**src/rtl/chess_pkg.sv**
```systemverilog
// Shared chess definitions: piece codes, the starting position and the
// default board/sprite geometry used by the sprite scheduler.
package chess_pkg;

  typedef enum logic [3:0] {
    EMPTY    = 4'd0,
    W_PAWN   = 4'd1,
    W_KNIGHT = 4'd2,
    W_BISHOP = 4'd3,
    W_ROOK   = 4'd4,
    W_QUEEN  = 4'd5,
    W_KING   = 4'd6,
    B_PAWN   = 4'd9,
    B_KNIGHT = 4'd10,
    B_BISHOP = 4'd11,
    B_ROOK   = 4'd12,
    B_QUEEN  = 4'd13,
    B_KING   = 4'd14
  } piece_t;

  localparam int SQ_DEF  = 60;
  localparam int SPR_DEF = 55;
  localparam int PAD_DEF = 2;

  // Starting position, index = row*8+col with row 0 (black) at the top.
  localparam logic [3:0] INIT_BOARD [64] = '{
    B_ROOK, B_KNIGHT, B_BISHOP, B_QUEEN, B_KING, B_BISHOP, B_KNIGHT, B_ROOK,
    B_PAWN, B_PAWN,   B_PAWN,   B_PAWN,  B_PAWN, B_PAWN,   B_PAWN,   B_PAWN,
    EMPTY,  EMPTY,    EMPTY,    EMPTY,   EMPTY,  EMPTY,    EMPTY,    EMPTY,
    EMPTY,  EMPTY,    EMPTY,    EMPTY,   EMPTY,  EMPTY,    EMPTY,    EMPTY,
    EMPTY,  EMPTY,    EMPTY,    EMPTY,   EMPTY,  EMPTY,    EMPTY,    EMPTY,
    EMPTY,  EMPTY,    EMPTY,    EMPTY,   EMPTY,  EMPTY,    EMPTY,    EMPTY,
    W_PAWN, W_PAWN,   W_PAWN,   W_PAWN,  W_PAWN, W_PAWN,   W_PAWN,   W_PAWN,
    W_ROOK, W_KNIGHT, W_BISHOP, W_QUEEN, W_KING, W_BISHOP, W_KNIGHT, W_ROOK
  };

  // Codes outside the defined piece set are drawn as an empty square.
  function automatic logic [3:0] render_code(input logic [3:0] code);
    logic [3:0] res;
    res = EMPTY;
    if ((code >= 4'd1 && code <= 4'd6) || (code >= 4'd9 && code <= 4'd14)) begin
      res = code;
    end
    return res;
  endfunction

endpackage

```
**src/rtl/board_regfile.sv**
```systemverilog
// 64x4 board storage: one combinational read port, one write port and a
// synchronous reload of the starting position (reset also loads it).
module board_regfile
  import chess_pkg::*;
(
  input  logic       clk,
  input  logic       rst_n,
  input  logic       load_init,
  input  logic       we,
  input  logic [5:0] waddr,
  input  logic [3:0] wdata,
  input  logic [5:0] raddr,
  output logic [3:0] rdata
);

  logic [3:0] mem_q [64];
  logic [3:0] mem_d [64];

  // Next board: a new-game reload takes priority over a single-square write.
  always_comb begin
    mem_d = mem_q;
    if (load_init) begin
      for (int i = 0; i < 64; i++) begin
        mem_d[i] = INIT_BOARD[i];
      end
    end else if (we) begin
      mem_d[waddr] = wdata;
    end
  end

  // Board registers, restored to the starting position on reset.
  always_ff @(posedge clk or negedge rst_n) begin
    if (!rst_n) begin
      for (int i = 0; i < 64; i++) begin
        mem_q[i] <= INIT_BOARD[i];
      end
    end else begin
      mem_q <= mem_d;
    end
  end

  assign rdata = mem_q[raddr];

endmodule

```
**src/rtl/board_sprite_sched.sv**
```systemverilog
// Per-pixel chessboard scheduler: tracks the square under the beam with
// counters, looks up the piece there and produces the sprite ROM address,
// sprite/board flags and square colour two cycles after the pixel.
module board_sprite_sched
  import chess_pkg::*;
#(
  parameter int BOARD_X0 = 80,
  parameter int BOARD_Y0 = 0,
  parameter int SQ       = SQ_DEF,
  parameter int SPR      = SPR_DEF,
  parameter int PAD      = PAD_DEF
) (
  input  logic        vga_clk,
  input  logic        reset_n,
  input  logic [9:0]  DrawX,
  input  logic [9:0]  DrawY,
  input  logic        new_game,
  input  logic        upd_valid,
  input  logic [5:0]  upd_square,
  input  logic [3:0]  upd_piece,
  output logic        upd_ready,
  output logic [3:0]  piece_sel,
  output logic [11:0] rom_address,
  output logic        sprite_on,
  output logic        in_board,
  output logic        sq_dark
);

  // Position counters (col/row == 8 means outside the board).
  logic [5:0] locx_q, locx_d, locy_q, locy_d;
  logic [3:0] col_q, col_d, row_q, row_d;

  // Stage 1 registers.
  logic [5:0] sq_s1_q, locx_s1_q, locy_s1_q;
  logic       win_s1_q, dark_s1_q;

  // Stage 2 (output) next values.
  logic [3:0]  piece_sel_d;
  logic [11:0] rom_address_d;
  logic        sprite_on_d, in_board_d, sq_dark_d;

  logic [3:0]  rd_piece;
  logic [3:0]  piece;
  logic        upd_we;
  logic [11:0] off_x, off_y;
  logic        x_in_spr, y_in_spr;

  // Writes are only taken during vertical blank, and a new game blocks them.
  assign upd_ready = (DrawY >= 10'd480) && !new_game;
  assign upd_we    = upd_valid && upd_ready;

  board_regfile u_board (
    .clk       (vga_clk),
    .rst_n     (reset_n),
    .load_init (new_game),
    .we        (upd_we),
    .waddr     (upd_square),
    .wdata     (upd_piece),
    .raddr     (sq_s1_q),
    .rdata     (rd_piece)
  );

  // Column counter steps every pixel; row counter steps once per line at DrawX==0.
  always_comb begin
    locx_d = locx_q;
    col_d  = col_q;
    locy_d = locy_q;
    row_d  = row_q;
    if (DrawX == 10'(BOARD_X0)) begin
      locx_d = '0;
      col_d  = '0;
    end else if (!col_q[3]) begin
      if (locx_q == 6'(SQ - 1)) begin
        locx_d = '0;
        col_d  = col_q + 4'd1;
      end else begin
        locx_d = locx_q + 6'd1;
      end
    end
    if (DrawX == 10'd0) begin
      if (DrawY == 10'(BOARD_Y0)) begin
        locy_d = '0;
        row_d  = '0;
      end else if (!row_q[3]) begin
        if (locy_q == 6'(SQ - 1)) begin
          locy_d = '0;
          row_d  = row_q + 4'd1;
        end else begin
          locy_d = locy_q + 6'd1;
        end
      end
    end
  end

  // Output stage: piece lookup, sprite window test and ROM address.
  always_comb begin
    piece    = render_code(rd_piece);
    x_in_spr = (locx_s1_q >= 6'(PAD)) && (locx_s1_q <= 6'(PAD + SPR - 1));
    y_in_spr = (locy_s1_q >= 6'(PAD)) && (locy_s1_q <= 6'(PAD + SPR - 1));
    off_x    = 12'(locx_s1_q) - 12'(PAD);
    off_y    = 12'(locy_s1_q) - 12'(PAD);

    in_board_d    = win_s1_q;
    sq_dark_d     = dark_s1_q;
    piece_sel_d   = win_s1_q ? piece : 4'(EMPTY);
    sprite_on_d   = win_s1_q && (piece != 4'(EMPTY)) && x_in_spr && y_in_spr;
    rom_address_d = sprite_on_d ? (off_x + off_y * 12'(SPR)) : 12'd0;
  end

  // Counters, stage 1 and output registers; reset clears the pipeline at once.
  always_ff @(posedge vga_clk or negedge reset_n) begin
    if (!reset_n) begin
      locx_q      <= '0;
      locy_q      <= '0;
      col_q       <= 4'd8;
      row_q       <= 4'd8;
      sq_s1_q     <= '0;
      locx_s1_q   <= '0;
      locy_s1_q   <= '0;
      win_s1_q    <= 1'b0;
      dark_s1_q   <= 1'b0;
      piece_sel   <= '0;
      rom_address <= '0;
      sprite_on   <= 1'b0;
      in_board    <= 1'b0;
      sq_dark     <= 1'b0;
    end else begin
      locx_q      <= locx_d;
      locy_q      <= locy_d;
      col_q       <= col_d;
      row_q       <= row_d;
      sq_s1_q     <= {row_q[2:0], col_q[2:0]};
      locx_s1_q   <= locx_q;
      locy_s1_q   <= locy_q;
      win_s1_q    <= !col_q[3] && !row_q[3];
      dark_s1_q   <= row_q[0] ^ col_q[0];
      piece_sel   <= piece_sel_d;
      rom_address <= rom_address_d;
      sprite_on   <= sprite_on_d;
      in_board    <= in_board_d;
      sq_dark     <= sq_dark_d;
    end
  end

endmodule

```
**config.mk**
```make
export PLATFORM = ihp-sg13g2
export DESIGN_NAME = board_sprite_sched
export DESIGN_NICKNAME = d
export VERILOG_FILES = /design/src/rtl/chess_pkg.sv /design/src/rtl/board_regfile.sv /design/src/rtl/board_sprite_sched.sv
export SDC_FILE = /design/constraint.sdc
export NUM_CORES = 1
export LEC_CHECK = 0
export ABC_AREA = 1
export BUFFER_PORTS_ARGS = -buffer_cell sg13g2_buf_4
export CAP_MARGIN = 0
export CORE_UTILIZATION = 30
export CTS_CLUSTER_DIAMETER = 40
export DETAILED_ROUTE_END_ITERATION = 8
export GPL_ROUTABILITY_DRIVEN = 0
export GPL_TIMING_DRIVEN = 0
export MAX_ROUTING_LAYER = Metal4
export PLACE_DENSITY_LB_ADDON = 0.08
export SYNTH_ARGS = -nofsm -noshare
export SYNTH_HDL_FRONTEND = slang
export SYNTH_SLANG_ARGS = --single-unit
```
**constraint.sdc**
```tcl
create_clock -name vga_clk -period 3.5 [get_ports vga_clk]
set_clock_uncertainty 0.2 [all_clocks]
set_input_delay 0 -clock vga_clk [delete_from_list [all_inputs] [get_ports vga_clk]]
set_output_delay 0 -clock vga_clk [all_outputs]
set_load 0.02 [all_outputs]
```
==> run metrics <==
status=finished with violations; failing checks=max-fanout violations; max-fanout violation count=1; hpwl dp=approximately 76000 um; FMAX=around 300 MHz; post-route antenna net violation count=0; Max Cap Viol=0; Pwr Total=13.1 mW; I/O pin count=54; row count=83; register bit count reported by yosys=approximately 320; drt first pass iters=5; yosys warns=1; ys flop type=dfrbpq_1; simple-gate share of the synthesized area=0.217; later-pin clock latency in the skew report=between 300 and 400 ps; cts bufs inserted=101; Place WS=-509 ps; sequential fraction of the synthesis area=0.514; leak pwr=~4000 nW; critical path type=reg2reg; Max Root-Sink Buffers=3; Final Cycle Share=0.957; Power Dens Cells=about 340 nW/um^2; DRC viols=0; WP data required=3500 ps; fin nets=between 2000 and 2500; endpoints failing setup=0; CP peak stage delay=about 340 ps; CTS root buf=buf_16; area share of the largest cell type after synthesis=0.514; CP Launch Type=flip-flop; core footprint=between 90000 and 100000 sq um; Die Span Y=351 um; WP buf/inv=9; Compound-Gate Fraction of Synth Area=0.172; Area contributors post-synth=dfrbpq_1 (51%), nand2_1 (11%), o21ai_1 (9.8%); fin crit period=3350 ps; unique cell type count in the Yosys netlist=34; RSZ-0062 raised after global routing=false; initial antenna violation count=1; WL Metal4=between 5000 and 6000 um; Post-synth top cells=nand2_1 (439), o21ai_1 (324), dfrbpq_1 (315), a21oi_1 (176), inv_1 (153); non-filler cells, final=2437; post-DR wirelength/cell=about 41 um; Die W=between 300 and 400 um; first-pass GRT wire length=roughly 140000 um; WP data arrival=approximately 3400 ps; Syn-to-layout area delta=26.9%; grt total ovfl=0; Slew HR=0.781; Hold Fails Final Rpt=0; Max Transition Viols Final=0; Metal3 WL=between 40000 and 50000 um; vias per inst=approximately 6.6; final WL=101000 um; Syn Std Cell Area=around 30000 sq um; clock network power share=0.522; Synth Instances=2039; # diodes=0; net load switching power=~2.7 mW; Filler cells=6316; crit-path most repeated cell=buf_1; ordered cell list for the critical path=buf_1 -> inv_1 -> buf_1 -> buf_1 -> buf_2 -> buf_1 -> buf_4 -> buf_1 -> buf_1 -> a21oi_1 -> a221oi_1 -> o21ai_1 -> nand3_1 -> nand3_1 -> a21oi_1; # Taps=0; post-synthesis net count=slightly above 2000; mux cell area share after synthesis=0.00967; critical path capture point type=flip-flop; Starting Density=0.303; worst hold path class=reg2reg; DR iter-0 viols=about 1100; r2r setup slk=about 150 ps; Metal2 WL=around 47000 um; Placed Cells=2232; CP max-delay cell=buf_1; H-Tree Depth=4; actual slew at the worst max-slew pin=549 ps; CP delay by family, top=buffers and inverters; Sw Ratio=0.205; Clock Sinks=approximately 320; Pint=roughly 10 mW; Seq pwr share=0.380; Clk pin slew, worst setup/hold paths=roughly 20 ps; die footprint=about 120000 sq um; DR vias=about 16000; share of cells above drive strength 1=0.114; largest family of logic cells by synthesized area=simple AND/OR/NAND/NOR gates; final core occ=0.384; CP Max Fanout=8; final worst slack=between 150 and 200 ps; Syn Area/Cell=roughly 15 sq um; CTS tree=done; post-synthesis xor/xnor area fraction=0.0232; vias in the first global route=about 16000; PortBufs=46; most frequent cell after synthesis=nand2_1; cell taking the most area after synthesis=dfrbpq_1; Logic pwr share=0.098; Worst Hold Slack=2.34 ps; pin count of the biggest net entering global routing=17; Total GRT Usage=0.146; maximum vdd drop=around 0.0052 V
==> placed cells by master (no fill, tap or decap), drive strengths merged <==
cell type    netlist  final
nor2b             14     14
a21o               4      4
or4                1      1
xor2              17     17
a221oi            15     15
or2                1      1
xnor2             31     31
dlygate4sd3        0     24
nor4               8      8
nand3             92     92
nand3b             2      2
nand4              6      6
nor3              29     29
nand2b            64     64
nand2            459    459
and2               8      8
o21ai            324    324
nor2             134    134
a22oi             31     31
a21oi            178    178
and3               4      4
buf              128    446
inv              158    214
mux2              16     16
dfrbpq           315    315
==> sequential cells by signal, indices dropped and copies added (netlist names) <==
| register | flops |
|---|---|
| locy_s1_q | 6 |
| piece_sel | 4 |
| locx_s1_q | 6 |
| sq_dark | 1 |
| dark_s1_q | 1 |
| col_q | 4 |
| row_q | 4 |
| sprite_on | 1 |
| sq_s1_q | 6 |
| locy_q | 6 |
| u_board.mem_q | 256 |
| rom_address | 12 |
| in_board_d | 1 |
| in_board | 1 |
| locx_q | 6 |
==> through the flow <==
stage                     cell area (sq um)  setup TNS, ps
after detailed placement              31700          -5580
after floorplan                       30000              0
after global placement                30700           -158
after global routing                  38100              0
final                                 38100              0
after CTS                             38000              0
==> cells by family (layout without fill, tap and decap cells) <==
group | after synthesis | count (layout)
AND/OR/NAND/NOR | 822 | 822
multiplexers | 16 | 16
AO/OA/AOI/OAI | 552 | 552
buffers and inverters | 286 | 684
flip-flops | 315 | 315
XOR/XNOR | 48 | 48
==> per-layer routing <==
layer	part of all wire	GRT usage
Metal2	0.47	0.242
Metal3	0.47	0.181
Metal5	0	-
Metal4	0.058	0.00641
==> power groups by stage <==
stage | clock network, mW | registers [mW] | logic [mW]
2_1_floorplan | 0 | 5.00 | 0.865
5_1_grt | 7.02 | 4.97 | 1.42
4_1_cts | 6.83 | 4.97 | 1.28
6_report | 6.82 | 4.97 | 1.28
3_3_place_gp | 0 | 5.03 | 1.20
3_5_place_dp | 0 | 5.00 | 1.26
==> worst register-to-register path, stage delays in order, from the launching register on <==
cell and delay, ps:
dfrbpq_1 160, buf_1 90, inv_1 40, buf_1 230
buf_1 220, buf_2 240, buf_1 310, buf_4 260
buf_1 250, buf_1 340, a21oi_1 90, a221oi_1 190
o21ai_1 150, nand3_1 130, nand3_1 190, a21oi_1 120
==> final cells by class <==
cell class | count | area, sq um | area share
multi-input cells | 1438 | 12700 | 0.333
clock inverters | 56 | 412 | 0.0108
repair buffers | 219 | 2230 | 0.0585
flip-flops and latches | 315 | 15400 | 0.405
inverters | 158 | 869 | 0.0228
clock buffers | 123 | 5410 | 0.142
plain buffers | 128 | 1030 | 0.0271
==> what timing repair did <==
item | CTS | global route
pin swaps | 0 | 2
endpoints found under the setup margin | 15 | 13
hold endpoints to repair | 54 | 0
setup buffers | 0 | 2
gates resized for setup | 11 | 18
hold buffers | 24 | 0
==> path summary, 6_finish.rpt <==
check | from | endpoint | cells past startpoint
setup / recovery | sq_s1_q[0] | piece_sel[3] | 15
hold / removal | dark_s1_q | sq_dark | 0
setup reg to reg | sq_s1_q[0] | piece_sel[3] | 15
hold reg to reg | dark_s1_q | sq_dark | 0
max in group asynchronous | reset_n | u_board.mem_q[121] | 6
min in group asynchronous | reset_n | u_board.mem_q[171] | 3
Note: power is estimated with default switching activity, not from simulation.
